**src/rtl/aes_pkg.sv**
```systemverilog
// Shared AES definitions for the inverse key scheduler.
// Contents: round count, Rcon table and lookup, FSM state encoding,
// and GF(2^8) arithmetic helpers used by the S-box.
package aes_pkg;

  localparam int unsigned NUM_ROUNDS = 10;

  // Rcon for key-expansion steps 1..10 (index 0 is step 1).
  localparam logic [7:0] RCON [NUM_ROUNDS] = '{
    8'h01, 8'h02, 8'h04, 8'h08, 8'h10, 8'h20, 8'h40, 8'h80, 8'h1b, 8'h36
  };

  typedef enum logic [1:0] {
    StIdle   = 2'd0,
    StExpand = 2'd1,
    StEmit   = 2'd2
  } state_e;

  // Rcon for a 1-based step number; 0 outside 1..10.
  function automatic logic [7:0] rcon_lookup(input logic [3:0] step);
    logic [7:0] rc;
    rc = 8'h00;
    case (step)
      4'd1:    rc = RCON[0];
      4'd2:    rc = RCON[1];
      4'd3:    rc = RCON[2];
      4'd4:    rc = RCON[3];
      4'd5:    rc = RCON[4];
      4'd6:    rc = RCON[5];
      4'd7:    rc = RCON[6];
      4'd8:    rc = RCON[7];
      4'd9:    rc = RCON[8];
      4'd10:   rc = RCON[9];
      default: rc = 8'h00;
    endcase
    return rc;
  endfunction

  // Multiply by x in GF(2^8) modulo x^8+x^4+x^3+x+1.
  function automatic logic [7:0] gf_xtime(input logic [7:0] b);
    return {b[6:0], 1'b0} ^ (b[7] ? 8'h1b : 8'h00);
  endfunction

  function automatic logic [7:0] gf_mul(input logic [7:0] a, input logic [7:0] b);
    logic [7:0] acc;
    logic [7:0] x;
    acc = 8'h00;
    x   = a;
    for (int i = 0; i < 8; i++) begin
      if (b[i]) acc = acc ^ x;
      x = gf_xtime(x);
    end
    return acc;
  endfunction

endpackage

```
**src/rtl/aes_inv_key_scheduler_g.sv**
```systemverilog
// AES key-schedule g function: SubWord(RotWord(w)) ^ {rcon, 00, 00, 00}.
// Ports: word_i - 32-bit word (byte 0 in [31:24]); rcon_i - round constant;
//        g_o - result word.
module aes_inv_key_scheduler_g (
  input  logic [31:0] word_i,
  input  logic [7:0]  rcon_i,
  output logic [31:0] g_o
);

  logic [31:0] rot;
  logic [31:0] sub;

  assign rot = {word_i[23:0], word_i[31:24]};

  for (genvar b = 0; b < 4; b++) begin : gen_sbox
    sbox u_sbox (
      .data_i (rot[8*b +: 8]),
      .data_o (sub[8*b +: 8])
    );
  end

  assign g_o = sub ^ {rcon_i, 24'h000000};

endmodule

```
**src/rtl/sbox.sv**
```systemverilog
// AES forward S-box, computed rather than tabulated.
// Ports: data_i - input byte; data_o - SubBytes(data_i).
module sbox
  import aes_pkg::*;
(
  input  logic [7:0] data_i,
  output logic [7:0] data_o
);

  logic [7:0] inv;
  logic [7:0] sq;

  // Multiplicative inverse as x^254 = x^2 * x^4 * ... * x^128 (maps 0 to 0).
  always_comb begin
    sq  = gf_mul(data_i, data_i);
    inv = sq;
    for (int i = 2; i < 8; i++) begin
      sq  = gf_mul(sq, sq);
      inv = gf_mul(inv, sq);
    end
  end

  // Affine transform: b ^ rotl1 ^ rotl2 ^ rotl3 ^ rotl4 ^ 0x63.
  always_comb begin
    data_o = inv
           ^ {inv[6:0], inv[7]}
           ^ {inv[5:0], inv[7:6]}
           ^ {inv[4:0], inv[7:5]}
           ^ {inv[3:0], inv[7:4]}
           ^ 8'h63;
  end

endmodule

```
**src/rtl/aes_inv_key_scheduler.sv**
```systemverilog
// AES-128 inverse key scheduler. Accepts a cipher key, expands forward to the
// last round key (one step per cycle), then streams round keys 10 down to 0
// over a valid/ready handshake, stepping backwards one round per handshake.
// Ports:
//   clk, rst_n          - clock, asynchronous active-low reset
//   key_in/key_valid    - cipher key input (bit 0 = MSB), accepted when key_ready
//   key_ready           - high only while idle
//   flush               - synchronous abort back to idle
//   rk_out/rk_round     - current round key and its round index
//   rk_valid/rk_ready   - output handshake
module aes_inv_key_scheduler
  import aes_pkg::*;
(
  input  logic         clk,
  input  logic         rst_n,
  input  logic [0:127] key_in,
  input  logic         key_valid,
  output logic         key_ready,
  input  logic         flush,
  output logic [0:127] rk_out,
  output logic [3:0]   rk_round,
  output logic         rk_valid,
  input  logic         rk_ready
);

  state_e       state_q, state_d;
  logic [127:0] key_q, key_d;
  logic [3:0]   round_q, round_d;

  logic [31:0] w0, w1, w2, w3;
  logic [31:0] inv_w3;
  logic [31:0] g_in, g_out;
  logic [3:0]  rcon_step;
  logic [7:0]  rcon;
  logic [127:0] fwd_key, inv_key;

  assign w0 = key_q[127:96];
  assign w1 = key_q[95:64];
  assign w2 = key_q[63:32];
  assign w3 = key_q[31:0];

  assign inv_w3 = w3 ^ w2;

  // One g datapath shared by both directions. Forward step r uses the
  // counter value r-1; inverse from round r uses Rcon of step r.
  always_comb begin
    if (state_q == StExpand) begin
      g_in      = w3;
      rcon_step = round_q + 4'd1;
    end else begin
      g_in      = inv_w3;
      rcon_step = round_q;
    end
  end

  assign rcon = rcon_lookup(rcon_step);

  aes_inv_key_scheduler_g u_g (
    .word_i (g_in),
    .rcon_i (rcon),
    .g_o    (g_out)
  );

  always_comb begin
    logic [31:0] n0, n1, n2;
    n0      = w0 ^ g_out;
    n1      = w1 ^ n0;
    n2      = w2 ^ n1;
    fwd_key = {n0, n1, n2, w3 ^ n2};
    inv_key = {w0 ^ g_out, w1 ^ w0, w2 ^ w1, inv_w3};
  end

  always_comb begin
    state_d = state_q;
    key_d   = key_q;
    round_d = round_q;
    if (flush) begin
      state_d = StIdle;
    end else begin
      unique case (state_q)
        StIdle: begin
          if (key_valid) begin
            key_d   = key_in;
            round_d = 4'd0;
            state_d = StExpand;
          end
        end
        StExpand: begin
          key_d   = fwd_key;
          round_d = round_q + 4'd1;
          if (round_q == 4'(NUM_ROUNDS - 1)) state_d = StEmit;
        end
        StEmit: begin
          if (rk_ready) begin
            if (round_q == 4'd0) begin
              state_d = StIdle;
            end else begin
              key_d   = inv_key;
              round_d = round_q - 4'd1;
            end
          end
        end
        default: state_d = StIdle;
      endcase
    end
  end

  always_ff @(posedge clk or negedge rst_n) begin
    if (!rst_n) begin
      state_q <= StIdle;
      key_q   <= '0;
      round_q <= '0;
    end else begin
      state_q <= state_d;
      key_q   <= key_d;
      round_q <= round_d;
    end
  end

  assign key_ready = (state_q == StIdle);
  assign rk_valid  = (state_q == StEmit);
  assign rk_out    = key_q;
  assign rk_round  = round_q;

endmodule

```
**config.mk**
```make
export PLATFORM = asap7
export DESIGN_NAME = aes_inv_key_scheduler
export DESIGN_NICKNAME = d
export VERILOG_FILES = /design/src/rtl/aes_pkg.sv /design/src/rtl/aes_inv_key_scheduler_g.sv /design/src/rtl/sbox.sv /design/src/rtl/aes_inv_key_scheduler.sv
export SDC_FILE = /design/constraint.sdc
export NUM_CORES = 2
export LEC_CHECK = 0
export ABC_AREA = 1
export BUFFER_PORTS_ARGS = -buffer_cell BUFx4_ASAP7_75t_R
export CORE_MARGIN = 0.75
export CORE_UTILIZATION = 45
export CORNER = TC
export DETAILED_ROUTE_END_ITERATION = 10
export PLACE_DENSITY = 0.7
export REMOVE_ABC_BUFFERS = 1
export SYNTH_ARGS = -nofsm -noshare
export SYNTH_HDL_FRONTEND = slang
export SYNTH_HIERARCHICAL = 1
export SYNTH_MINIMUM_KEEP_SIZE = 0
export SYNTH_SLANG_ARGS = --single-unit
```
**constraint.sdc**
```tcl
# times in ps, capacitances in fF
create_clock -name clk -period 4590 [get_ports clk]
set_input_delay 459 -clock clk [delete_from_list [all_inputs] [get_ports clk]]
set_output_delay 459 -clock clk [all_outputs]
set_load 1 [all_outputs]
```
**asap7_excerpts/config.mk**
```make
# Some lines of asap7/config.mk
# The design's config.mk overrides what is set with ?=.
export DONT_USE_CELLS          = *x1p*_ASAP7* *xp*_ASAP7*
export DONT_USE_CELLS          += SDF* ICG*
export IO_PLACER_H             ?= M4
export IO_PLACER_V             ?= M5
export MIN_ROUTING_LAYER       ?= M2
export MIN_CLK_ROUTING_LAYER   ?= M4
export MAX_ROUTING_LAYER       ?= M7
```
**asap7_excerpts/tech.lef**
```lef
# Some lines of asap7/lef/asap7_tech_1x_201209.lef
LAYER M1
  TYPE ROUTING ;
  DIRECTION VERTICAL ;
  PITCH 0.036 ;
  WIDTH 0.018 ;
END M1
LAYER M2
  TYPE ROUTING ;
  DIRECTION HORIZONTAL ;
  WIDTH 0.018 ;
  PITCH 0.045 0.036 ;
END M2
LAYER M3
  TYPE ROUTING ;
  DIRECTION VERTICAL ;
  PITCH 0.036 ;
  WIDTH 0.018 ;
END M3
LAYER M4
  TYPE ROUTING ;
  DIRECTION HORIZONTAL ;
  PITCH 0.048 ;
  WIDTH 0.024 ;
END M4
LAYER M5
  TYPE ROUTING ;
  DIRECTION VERTICAL ;
  PITCH 0.048 ;
  WIDTH 0.024 ;
END M5
LAYER M6
  TYPE ROUTING ;
  DIRECTION HORIZONTAL ;
  PITCH 0.064 ;
  WIDTH 0.032 ;
END M6
LAYER M7
  TYPE ROUTING ;
  DIRECTION VERTICAL ;
  PITCH 0.064 ;
  WIDTH 0.032 ;
  TYPE ROUTING ;
  DIRECTION VERTICAL ;
END M7
# Some lines of asap7/lef/asap7sc7p5t_28_R_1x_220121a.lef
SITE asap7sc7p5t
  CLASS CORE ;
  SIZE 0.054 BY 0.270 ;
END asap7sc7p5t
```
**asap7_excerpts/setRC.tcl**
```tcl
# Some lines of asap7/setRC.tcl
# Resistance in kohm and capacitance in fF, per um of wire. Final timing uses extracted values instead.
set_layer_rc -layer M2 -resistance 4.62311E-02 -capacitance 1.84542E-01
set_layer_rc -layer M3 -resistance 3.63251E-02 -capacitance 1.53955E-01
set_layer_rc -layer M4 -resistance 2.03083E-02 -capacitance 1.89434E-01
set_layer_rc -layer M5 -resistance 1.93005E-02 -capacitance 1.71593E-01
set_layer_rc -layer M6 -resistance 1.18619E-02 -capacitance 1.76146E-01
set_layer_rc -layer M7 -resistance 1.25311E-02 -capacitance 1.47030E-01
set_wire_rc -signal -resistance 3.23151E-02 -capacitance 1.73323E-01
set_wire_rc -clock -resistance 5.13971E-02 -capacitance 1.44549E-01
```
**asap7_excerpts/cells.lib**
```liberty
/* Excerpt of the cell library that the flow read, with its values unchanged. It holds, for a
   selection of cell families, the type with the most total area after synthesis. Some cells of the
   worst setup path after synthesis are included. Delay tables are given for some arcs of that path.
   The other tables are samples, cut to their first index points. Units and nominal conditions, the
   same in each file, are given once. Everything else is left out. */
/* asap7/lib/NLDM/asap7sc7p5t_AO_RVT_TT_nldm_211120.lib.gz */
library (asap7sc7p5t_AO_RVT_TT_nldm_211120) {
  delay_model : table_lookup;
  capacitive_load_unit (1,ff);
  leakage_power_unit : "1pW";
  time_unit : "1ps";
  voltage_unit : "1V";
  input_threshold_pct_fall : 50;
  input_threshold_pct_rise : 50;
  nom_temperature : 25;
  nom_voltage : 0.7;
  output_threshold_pct_fall : 50;
  output_threshold_pct_rise : 50;
  slew_lower_threshold_pct_fall : 10;
  slew_lower_threshold_pct_rise : 10;
  slew_upper_threshold_pct_fall : 90;
  slew_upper_threshold_pct_rise : 90;
  operating_conditions (PVT_0P7V_25C) {
    process : 1;
    temperature : 25;
    voltage : 0.7;
  }
  lu_table_template (delay_template_7x7_x1) {
    variable_1 : input_net_transition;
    variable_2 : total_output_net_capacitance;
  }
  cell (AOI21x1_ASAP7_75t_R) {
    area : 0.11664;
    leakage_power () {
      value : 126.959;
    }
    pin (Y) {
      direction : output;
      function : "(!A1 * !B) + (!A2 * !B)";
      max_capacitance : 23.04;
      timing () {
        related_pin : "A1";
        timing_sense : negative_unate;
        timing_type : combinational;
        cell_rise (delay_template_7x7_x1) {
          index_1 ("5, 10, 20, 40, 80, 160, 320");
          index_2 ("0.36, 0.72, 1.44, 2.88, 5.76, 11.52, 23.04");
          values ( \
            "8.22399, 9.76198, 12.7172, 18.4167, 29.631, 51.928, 96.4664", \
            "9.4793, 11.0027, 13.9756, 19.7324, 31.0021, 53.3398, 97.9314", \
            "11.3523, 13.1862, 16.4899, 22.2574, 33.635, 56.0495, 100.545", \
            "14.0244, 16.2676, 20.1967, 27.066, 38.7575, 61.2457, 105.968", \
            "17.652, 20.5983, 25.655, 34.1031, 48.176, 71.9546, 116.575", \
            "22.6712, 26.352, 33.1994, 44.1674, 61.6613, 90.2957, 138.16", \
            "30.0148, 35.0415, 43.6457, 58.3242, 81.2766, 117.094, 175.025" \
          );
        }
      }
    }
    pin (A1) {
      direction : input;
      capacitance : 1.11252;
      rise_capacitance : 1.09883;
      fall_capacitance : 1.11252;
    }
    pin (A2) {
      direction : input;
      capacitance : 0.963289;
      rise_capacitance : 0.963289;
      fall_capacitance : 0.962465;
    }
    pin (B) {
      direction : input;
      capacitance : 1.13437;
      rise_capacitance : 1.13437;
      fall_capacitance : 1.1324;
    }
  }
}
/* asap7/lib/NLDM/asap7sc7p5t_INVBUF_RVT_TT_nldm_220122.lib.gz */
library (asap7sc7p5t_INVBUF_RVT_TT_nldm_211120) {
  lu_table_template (delay_template_7x7_x1) {
    variable_1 : input_net_transition;
    variable_2 : total_output_net_capacitance;
  }
  cell (INVx1_ASAP7_75t_R) {
    area : 0.04374;
    pin (Y) {
      direction : output;
      function : "!A";
      max_capacitance : 46.08;
      timing () {
        related_pin : "A";
        timing_sense : negative_unate;
        timing_type : combinational;
        cell_rise (delay_template_7x7_x1) {
          index_1 ("5, 10, 20, 40, 80, 160, 320");
          index_2 ("0.72, 1.44, 2.88, 5.76, 11.52, 23.04, 46.08");
          values ( \
            "6.90715, 9.84125, 15.5755, 26.9756, 49.6911, 95.0852, 185.841", \
            "8.69936, 11.6159, 17.3129, 28.738, 51.4415, 96.774, 187.526", \
            "11.5932, 15.2686, 21.1646, 32.4575, 55.0418, 100.506, 191.151", \
            "15.6899, 20.6986, 28.2361, 39.9619, 62.513, 107.798, 198.791", \
            "21.0838, 28.1233, 38.7407, 54.3196, 77.9532, 123.03, 213.516", \
            "28.5652, 38.3047, 53.061, 74.7708, 106.1, 154.007, 243.749", \
            "38.8422, 52.0426, 72.259, 102.852, 146.785, 210.057, 305.864" \
          );
        }
      }
    }
    pin (A) {
      direction : input;
      capacitance : 0.619928;
      rise_capacitance : 0.619928;
      fall_capacitance : 0.619647;
    }
  }
}
/* asap7/lib/NLDM/asap7sc7p5t_OA_RVT_TT_nldm_211120.lib.gz */
library (asap7sc7p5t_OA_RVT_TT_nldm_211120) {
  cell (OAI21x1_ASAP7_75t_R) {
    area : 0.11664;
    leakage_power () {
      value : 140.085;
    }
    pin (Y) {
      direction : output;
      function : "(!A1 * !A2) + (!B)";
      max_capacitance : 46.08;
    }
    pin (A1) {
      direction : input;
      capacitance : 1.1124;
      rise_capacitance : 1.1124;
      fall_capacitance : 1.09705;
    }
    pin (A2) {
      direction : input;
      capacitance : 0.952497;
      rise_capacitance : 0.952497;
      fall_capacitance : 0.952422;
    }
    pin (B) {
      direction : input;
      capacitance : 1.25069;
      rise_capacitance : 1.24855;
      fall_capacitance : 1.25069;
    }
  }
}
/* asap7/lib/NLDM/asap7sc7p5t_SIMPLE_RVT_TT_nldm_211120.lib.gz */
library (asap7sc7p5t_SIMPLE_RVT_TT_nldm_211120) {
  lu_table_template (delay_template_7x7_x1) {
    variable_1 : input_net_transition;
    variable_2 : total_output_net_capacitance;
  }
  power_lut_template (power_template_7x7_x1) {
    variable_1 : input_transition_time;
    variable_2 : total_output_net_capacitance;
  }
  cell (AND3x1_ASAP7_75t_R) {
    area : 0.08748;
    pin (Y) {
      direction : output;
      function : "(A * B * C)";
      max_capacitance : 46.08;
      timing () {
        related_pin : "A";
        timing_sense : positive_unate;
        timing_type : combinational;
        cell_rise (delay_template_7x7_x1) {
          index_1 ("5, 10, 20, 40, 80, 160, 320");
          index_2 ("0.72, 1.44, 2.88, 5.76, 11.52, 23.04, 46.08");
          values ( \
            "21.9032, 25.6856, 32.1542, 43.9193, 66.7778, 112.209, 202.934", \
            "23.199, 27.0287, 33.423, 45.264, 68.1175, 113.545, 204.27", \
            "26.0651, 29.7847, 36.242, 48.0587, 70.9473, 116.391, 207.117", \
            "30.938, 34.7693, 41.3084, 53.1461, 75.9972, 121.454, 212.187", \
            "37.527, 41.366, 47.9587, 60.032, 83.1851, 128.678, 219.423", \
            "46.8281, 50.8046, 57.4809, 69.4922, 92.6312, 138.593, 229.408", \
            "59.5596, 63.9331, 70.9588, 83.0421, 106.127, 151.84, 243.007" \
          );
        }
      }
    }
    pin (A) {
      direction : input;
      capacitance : 0.589755;
      rise_capacitance : 0.589102;
      fall_capacitance : 0.589755;
    }
    pin (B) {
      direction : input;
      capacitance : 0.553015;
      rise_capacitance : 0.553015;
      fall_capacitance : 0.541101;
    }
    pin (C) {
      direction : input;
      capacitance : 0.55229;
      rise_capacitance : 0.55229;
      fall_capacitance : 0.539277;
    }
  }
  cell (XOR2x2_ASAP7_75t_R) {
    area : 0.16038;
    leakage_power () {
      value : 239.295;
    }
    pin (Y) {
      direction : output;
      function : "(A * !B) + (!A * B)";
      max_capacitance : 92.16;
      internal_power () {
        related_pin : "B";
        when : "!A";
        rise_power (power_template_7x7_x1) {
          index_1 ("5, 10, 20");
          index_2 ("1.44, 2.88");
          values ( \
            "0.198059, 0.204253", \
            "0.195256, 0.201792", \
            "0.192468, 0.198288" \
          );
        }
      }
    }
    pin (A) {
      direction : input;
      capacitance : 0.920837;
      rise_capacitance : 0.839147;
      fall_capacitance : 0.920837;
    }
    pin (B) {
      direction : input;
      capacitance : 0.972031;
      rise_capacitance : 0.972031;
      fall_capacitance : 0.964337;
    }
  }
}
```
## Word level (Yosys, flattened, before mapping)

Memories as Yosys holds them, arrays and structs flattened.
Index checks and enable logic that the tools add are counted.

| cells by class | value |
|---|---|
| $add $sub $neg | 2 |
| eq/ne operators | 10 |
| muxes and demuxes | 768 |
| reductions and logical operators | 5 |
| bitwise operators | 729 |

Operators by type and width:

| cell | count |
|---|---|
| 2-to-1 mux 8 bit | 416 |
| XOR 8 bit | 380 |
| XOR 8 x 5 -> 8 bit | 336 |
| 2-to-1 mux 5 bit | 336 |
| 2-to-1 mux 128 bit | 3 |
| case mux 128 bit (3 select lines) | 1 |
| XOR 32 bit | 8 |
| 2-to-1 mux 32 bit | 1 |
| 2-to-1 mux 4 bit | 4 |
| inverter 4 bit | 4 |
| != test 3 x 2 -> 1 bit (second input constant) | 4 |
| case mux 4 bit (3 select lines) | 1 |
| 2-to-1 mux 2 bit | 5 |
| case mux 2 bit (3 select lines) | 1 |
| AND reduction 5 bit | 1 |
| adder 4 x 1 -> 4 bit (second input constant) | 1 |
| == test 4 bit (second input constant) | 1 |
| logical NOT 4 bit | 1 |
| != test 2 bit (second input constant) | 2 |
| AND reduction 4 bit | 1 |
| subtractor 4 x 1 -> 4 bit (second input constant) | 1 |
| nonzero test 3 bit | 1 |
| == test 2 x 1 -> 1 bit (second input constant) | 1 |
| == test 2 bit (second input constant) | 1 |
| other kinds (3) | 3 |

| storage, ports and cells | value |
|---|---|
| input port bits | 133 |
| register bits after elaboration | 134 |
| memory bits (read-only) | 128 |
| word-level logic and storage cells | 1518 |
| memories | 1 |

Memory list:

| name | depth | width | read ports | clocked after memory_dff | write ports | RTL line | source |
|---|---|---|---|---|---|---|---|
| (name not given) | 16 | 8 | 1 | 0 | 0 | aes_pkg.sv:23 | `case (step)` |

## Logic depth before layout (Yosys ltp)

| logic depth | value |
|---|---|
| depth in word-level cells | 140 |
| depth in mapped cells | 87 |
| mapped depth without buffers | 82 |

## By module

The synthesis kept the hierarchy.

By module, submodules not included:

| module | area each (um^2) | cells each | instances |
|---|---|---|---|
| sbox | 334.626 | 3003 | 4 |
| aes_inv_key_scheduler | 190.736 | 1556 | 1 |
| aes_inv_key_scheduler_g | 1.400 | 8 | 1 |

## Worst setup path after synthesis

Ideal clock, no wire load.

| timing path | value |
|---|---|
| path type | register -> register |
| start point | register state_q[1] |
| end point | register key_q[25] (netlist: rk_out[102]) |
| arrival time | 2139.1 ps |
| path slack | 2427.2 ps |
| period minus slack after synthesis | 2162.8 ps |
| stages on the path, launching flop included | 78 |
| required time | 4566.3 ps |
| setup time | 23.7 ps |
| path through | DFFASRHQNx1 BUFx3 INVx1 NOR2x2 BUFx3 BUFx3 NAND2x1 INVx1 AO21x1 BUFx6f XOR2x2 NAND2x2 NAND2x2 XOR2x2 INVx5 NAND2x2 XNOR2x2 INVx2 [42 not listed] NAND2x2 AOI21x1 NOR2x2 NAND2x1 AOI21x1 NOR3x1 XNOR2x2 INVx1 OAI21x1 AOI21x1 NOR2x1 XOR2x2 XOR2x1 XNOR2x2 NAND2x1 AND3x1 NAND2x1 AOI21x1 |

| between the ends | value |
|---|---|
| word-level cells in the longest chain between the ends | 137 |
| elaborated cells between the ends (all ways) | 385 |
| classes of those cells | eq/ne: 5; mux: 191; bitwise: 185; reduce/logical: 3; memory: 1 |

RTL lines:

| what | RTL line | source |
|---|---|---|
| from (decl) | aes_inv_key_scheduler.sv:26 | `state_e state_q, state_d;` |
| from (signal assigned) | aes_inv_key_scheduler.sv:110 | `state_q <= StIdle;` |
| from (signal assigned) | aes_inv_key_scheduler.sv:114 | `state_q <= state_d;` |
| == test 2 x 1 -> 1 bit * | aes_inv_key_scheduler.sv:47 | `if (state_q == StExpand) begin` |
| 2-to-1 mux 32 bit * | aes_inv_key_scheduler.sv:47 |  |
| named net g_in[22] | aes_inv_key_scheduler.sv:32 | `logic [31:0] g_in, g_out;` |
| XOR 8 x 5 -> 8 bit | aes_pkg.sv:41 | `return {b[6:0], 1'b0} ^ (b[7] ? 8'h1b : 8'h00);` |
| XOR 8 bit | aes_pkg.sv:50 | `if (b[i]) acc = acc ^ x;` |
| 2-to-1 mux 8 bit | aes_pkg.sv:50 |  |
| XOR 8 bit | aes_pkg.sv:50 |  |
| 2-to-1 mux 8 bit | aes_pkg.sv:50 |  |
| [124 not listed] | -- |  |
| named net u_g.sub[25] | aes_inv_key_scheduler_g.sv:11 | `logic [31:0] sub;` |
| XOR 32 bit * | aes_inv_key_scheduler_g.sv:22 | `assign g_o = sub ^ {rcon_i, 24'h000000};` |
| named net g_out[25] | aes_inv_key_scheduler.sv:32 |  |
| XOR 32 bit * | aes_inv_key_scheduler.sv:66 | `n0 = w0 ^ g_out;` |
| XOR 32 bit * | aes_inv_key_scheduler.sv:67 | `n1 = w1 ^ n0;` |
| XOR 32 bit * | aes_inv_key_scheduler.sv:68 | `n2 = w2 ^ n1;` |
| XOR 32 bit * | aes_inv_key_scheduler.sv:69 | `fwd_key = {n0, n1, n2, w3 ^ n2};` |
| case mux 128 bit (3 select lines) * | aes_inv_key_scheduler.sv:80 | `unique case (state_q)` |
| to (signal assigned) | aes_inv_key_scheduler.sv:115 | `key_q <= key_d;` |
| to (decl) | aes_inv_key_scheduler.sv:27 | `logic [127:0] key_q, key_d;` |

Mark *: on every way through the listed nets, which the timed path passes. The rest lies on a longest branch.
A chain may end at the register's enable or synchronous reset.

## Final worst setup path

| timing path | value |
|---|---|
| start point | register state_q[0] |
| end point | register key_q[43] (netlist: rk_out[84]) |

| between the ends | value |
|---|---|
| word-level cells in the longest chain between the ends | 135 |
| elaborated cells between the ends (all ways) | 381 |
| classes of those cells | eq/ne: 5; mux: 190; bitwise: 183; reduce/logical: 3 |

RTL lines:

| what | RTL line | source |
|---|---|---|
| == test 2 x 1 -> 1 bit * | aes_inv_key_scheduler.sv:47 |  |
| 2-to-1 mux 32 bit * | aes_inv_key_scheduler.sv:47 |  |
| named net g_in[7] | aes_inv_key_scheduler.sv:32 |  |
| 2-to-1 mux 5 bit / 2-to-1 mux 8 bit (equally long branches) | aes_pkg.sv:41, aes_pkg.sv:50 |  |
| XOR 8 x 5 -> 8 bit / XOR 8 bit (equally long branches) | aes_pkg.sv:41, aes_pkg.sv:50 |  |
| XOR 8 bit / 2-to-1 mux 8 bit (equally long branches) | aes_pkg.sv:50 |  |
| 2-to-1 mux 8 bit / XOR 8 bit (equally long branches) | aes_pkg.sv:50 |  |
| XOR 8 bit / 2-to-1 mux 8 bit (equally long branches) | aes_pkg.sv:50 |  |
| [121 not listed] | -- |  |
| XOR 8 bit | sbox.sv:28 | `^ {inv[4:0], inv[7:5]}` |
| XOR 8 bit * | sbox.sv:29 | `^ {inv[3:0], inv[7:4]}` |
| XOR 32 bit * | aes_inv_key_scheduler_g.sv:22 |  |
| named net g_out[11] | aes_inv_key_scheduler.sv:32 |  |
| XOR 32 bit * | aes_inv_key_scheduler.sv:66 |  |
| XOR 32 bit * | aes_inv_key_scheduler.sv:67 |  |
| XOR 32 bit * | aes_inv_key_scheduler.sv:68 |  |
| case mux 128 bit (3 select lines) * | aes_inv_key_scheduler.sv:80 |  |

Marked as above.

## Use of the excerpt's cells after synthesis

Cells by type:

| library cell | count | total area (um^2) |
|---|---|---|
| XOR2x2 | 1797 | 288.203 |
| AOI21x1 | 1946 | 226.981 |
| OAI21x1 | 1911 | 222.899 |
| INVx1 | 959 | 41.947 |
| AND3x1 | 84 | 7.348 |
| other types (30) | 6879 | 743.259 |
| all cells | 13576 | 1530.638 |

## Cell delays on the worst setup path before layout

Ideal clock, no wire load.

| start of the path | value |
|---|---|
| path type | register -> register |
| clock arrival at the launching flip-flop | 0.0 ps |

Arc by arc:

| library cell | pins | transitions | input slew (ps) | fanout | output load (fF) | arc delay (ps) |
|---|---|---|---|---|---|---|
| DFFASRHQNx1 | CLK->QN | rise->fall | 0.0 | 1 | 0.63 | 49.9 |
| BUFx3 | A->Y | fall->fall | 20.4 | 6 | 6.56 | 29.0 |
| INVx1 | A->Y | fall->rise | 19.3 | 2 | 3.00 | 21.4 |
| NOR2x2 | B->Y | rise->fall | 30.0 | 7 | 6.03 | 23.6 |
| BUFx3 | A->Y | fall->fall | 27.7 | 10 | 5.72 | 30.4 |
| BUFx3 | A->Y | fall->fall | 17.7 | 10 | 9.90 | 31.9 |
| NAND2x1 | B->Y | fall->rise | 26.5 | 2 | 1.75 | 20.0 |
| INVx1 | A->Y | rise->fall | 24.5 | 1 | 0.57 | 10.1 |
| AO21x1 | B->Y | fall->fall | 10.4 | 1 | 1.20 | 24.2 |
| BUFx6f | A->Y | fall->fall | 13.2 | 9 | 8.10 | 22.6 |
| XOR2x2 | B->Y | fall->fall | 13.9 | 10 | 10.06 | 45.9 |
| NAND2x2 | B->Y | fall->rise | 39.9 | 4 | 5.26 | 28.7 |
| [54 not listed] | -- | -- | -- | -- | -- | -- |
| XNOR2x2 | B->Y | rise->fall | 38.6 | 2 | 1.57 | 42.2 |
| INVx1 | A->Y | fall->rise | 12.7 | 1 | 1.25 | 11.8 |
| OAI21x1 | B->Y | rise->fall | 14.6 | 2 | 2.23 | 15.7 |
| AOI21x1 | A1->Y | fall->rise | 20.1 | 5 | 5.41 | 32.3 |
| NOR2x1 | A->Y | rise->fall | 53.2 | 1 | 0.96 | 21.6 |
| XOR2x2 | B->Y | fall->rise | 21.6 | 1 | 1.52 | 38.4 |
| XOR2x1 | A->Y | rise->rise | 13.2 | 2 | 1.91 | 24.9 |
| XNOR2x2 | B->Y | rise->fall | 24.8 | 2 | 2.04 | 40.7 |
| NAND2x1 | B->Y | fall->rise | 14.3 | 2 | 1.69 | 15.7 |
| AND3x1 | A->Y | rise->rise | 21.8 | 2 | 1.94 | 32.5 |
| NAND2x1 | B->Y | rise->fall | 23.2 | 1 | 1.11 | 12.3 |
| AOI21x1 | A1->Y | fall->rise | 14.4 | 1 | 0.56 | 11.2 |

| at the end point | value |
|---|---|
| arrival time | 2139.1 ps |
| required time | 4566.3 ps |
| path slack | 2427.2 ps |

==> impl_metrics.toml <==
[routing]
wl_m2_um = 14030
drc_errors = 0
ant_nets = 0
dr.pass1.iters = 4
dr_total_vias = 114600
drt_iter0_drc = 1461
totalWireLength_um = 36520
vias_per_cell = 7.969
wl_m3_um = 18230
wl_per_cell_um = 2.539
routed-wl-m4_um = 3765

[yosys]
syn_area_um2 = 1531
synth.avg_cell_area_um2 = 0.1127
synth_seq_cells = 134
yosys_warnings = 37
synth_top_area_frac = 0.1883
syn_inst = 13580
synth_cell_types = 35
synth_top_area_cell = "XOR2x2"
ys_top_cells_by_area = "XOR2x2 19%, AOI21x1 15%, OAI21x1 15%"
ys_seq_area_frac = 0.03319

[finish]
layout_common_cells = "2,254 x NAND2x1, 1,994 x NOR2x1, 1,946 x AOI21x1"
multiInputGateArea_um2 = 1404
drive_above_1_share = 0.2446
fillers = 17950
areaGrowthSynthToFinish_pct = 2.407
seq_area_um2 = 50.80
nNetsFinal = 13870
antenna_cells = 0
final_common_cell = "NAND2x1"

[floorplan]
die_x_um = 59.82
dieArea_um2 = 3579
initial_core_util = 0.4525
pin_count = 267
core-area_um2 = 3382
die-height_um = 59.82
rows = 215

[clock_tree]
clockBufferDepth = 3
cts_tree = "built"
postCtsHoldBufs = 0
cts-root-buf = "BUFx16f"
cts_resized = 0
cts.sinks = 134
worstSkewPairLatency_ps = 87
htreeDepth = 4
cts_buffers = 25
cts.clk_slew.worst_paths_ps = 10
postCtsSetupBuffers = 0

[worst_setup_path]
r2r_slack_ps = 1855
crit_type = "reg2reg"
rr_startpoint = "state_q[0]$_DFFE_PN0P_"
setup.worst_path.end_class = "register"
crit_top_cell = "XOR2x2"
slowest_delay_ps = 146
path_max_fanout = 27
worstPathRequired_ps = 4652
reg2regPathDepth = 61
critical-path-slowest-cell = "INVx1"
critPathBufInv = 5
start_kind = "register"
crit_family = "XOR/XNOR gates"
r2r_end = "rk_out[84]$_DFFE_PN0P_"
cp_data_arrival_time_ps = 2797

[timing]
rsz0062_at_grt = "false"
slew-limit-headroom = 0.1704
drv_slew = 0
max_freq_mhz = 365.7
fin_skew_ps = 10.67
period_share = 0.5958
setup-violations-final = 0
finalCriticalPeriod_ps = 2735
totalNegativeSetupSlack_ps = 0
hold_viol_final = 0
tightest_slew_ps = 265.5

[grt]
first_global_vias = 102500
grt_pass1_wl_um = 55580
grtUsagem2 = 0.2896
grt_max_degree = 90
grt-busiest-layer = "M2"
grt_util_all_layers = 0.1201
use_m3 = 0.2512
groute.layer.m4.usage = 0.02717
grt-ovfl-total = 0

[hold_path]
min_path_type = "reg2reg"
hold_path_depth = 2
min_to = "rk_out[108]$_DFFE_PN0P_"
hold_start = "rk_out[108]$_DFFE_PN0P_"

[placement]
dp_hpwl_um = 30500
gp_congestion = 0.6195
port_buffers = 266

[job]
maxCapViolCount = 0

[status]
status = "complete, no violations"
area by class of cell:
class                      count  share of cell area
timing repair buffer         308             0.01981
clock inverter                 1          0.00005581
clock buffer                  32            0.006334
sequential                   134             0.03241
tie                          134            0.003739
tap                          647             0.01204
inverter                    1040             0.02992
multi-input combinational  12090              0.8957
logic make-up after synthesis:
group           after synthesis  synth area share
simple gates               5477            0.3501
other cells                   1        0.00002858
flops                       134           0.03319
xor+xnor                   2374            0.2491
compound gates             4238            0.3181
buf+inv                    1352           0.04953
cell usage after synthesis, drive strengths merged:
cell type  number
DFFASRHQN     134
NOR2         2060
OA21           17
AND2          312
OR2            16
TIEHI           1
OR3            10
AND3           84
AO22           32
NAND2        2433
AND4            1
NAND3         396
AOI21        1946
AOI22          32
BUF           312
XNOR2         545
XOR2         1829
AO21          299
AO31            1
NOR3          165
INV          1040
OAI21        1911
metal layers:
metal / part of all wire / up-vias
M7: 0 / -
M6: 0 / 0
M5: 0.013 / 0
M4: 0.10 / 299
M3: 0.50 / 5703
M2: 0.38 / 64180
M1: - / 44450
metrics by stage:
step / utilization / instance area [µm²] / cells / setup slack (ps) / hold WS, ps
after floorplan: - / 1507 / 13400 / 2018 / 81.02
after global routing: 0.4634 / 1567 / 14390 / 1761 / 85.81
final: 0.4634 / 1567 / 14390 / 1855 / 84.00
after detailed placement: 0.4605 / 1557 / 14350 / 1881 / 83.89
after CTS: 0.4634 / 1567 / 14390 / 1882 / 84.05
after global placement: 0.4605 / 1557 / 14350 / 1885 / 83.12
tightest hold or removal path, stage by stage, from the launching register on:
cell and delay [ps]:
DFFASRHQNx1 64, AND2x2 25, AOI21x1 8
registers in the layout, indices dropped and copies added (netlist names):
signal    count
rk_round      4
state_q       2
rk_out      128
worst max-delay path by stage:
| stage | start | to | cells past startpoint | slack [ps] |
|---|---|---|---|---|
| after floorplan | state_q[1]$_DFFE_PN0P_ | rk_out[66]$_DFFE_PN0P_ | 65 | 2018 |
| after global placement | state_q[1]$_DFFE_PN0P_ | rk_out[75]$_DFFE_PN0P_ | 65 | 1885 |
| after detailed placement | state_q[1]$_DFFE_PN0P_ | rk_out[75]$_DFFE_PN0P_ | 65 | 1881 |
| after CTS | state_q[1]$_DFFE_PN0P_ | rk_out[75]$_DFFE_PN0P_ | 65 | 1882 |
| after global routing | state_q[1]$_DFFE_PN0P_ | rk_out[84]$_DFFE_PN0P_ | 64 | 1761 |
| final | state_q[0]$_DFFE_PN0P_ | rk_out[84]$_DFFE_PN0P_ | 61 | 1855 |
Power is not shown: default switching activity piles up to over one toggle a cycle in this logic, so the estimate is an artifact.
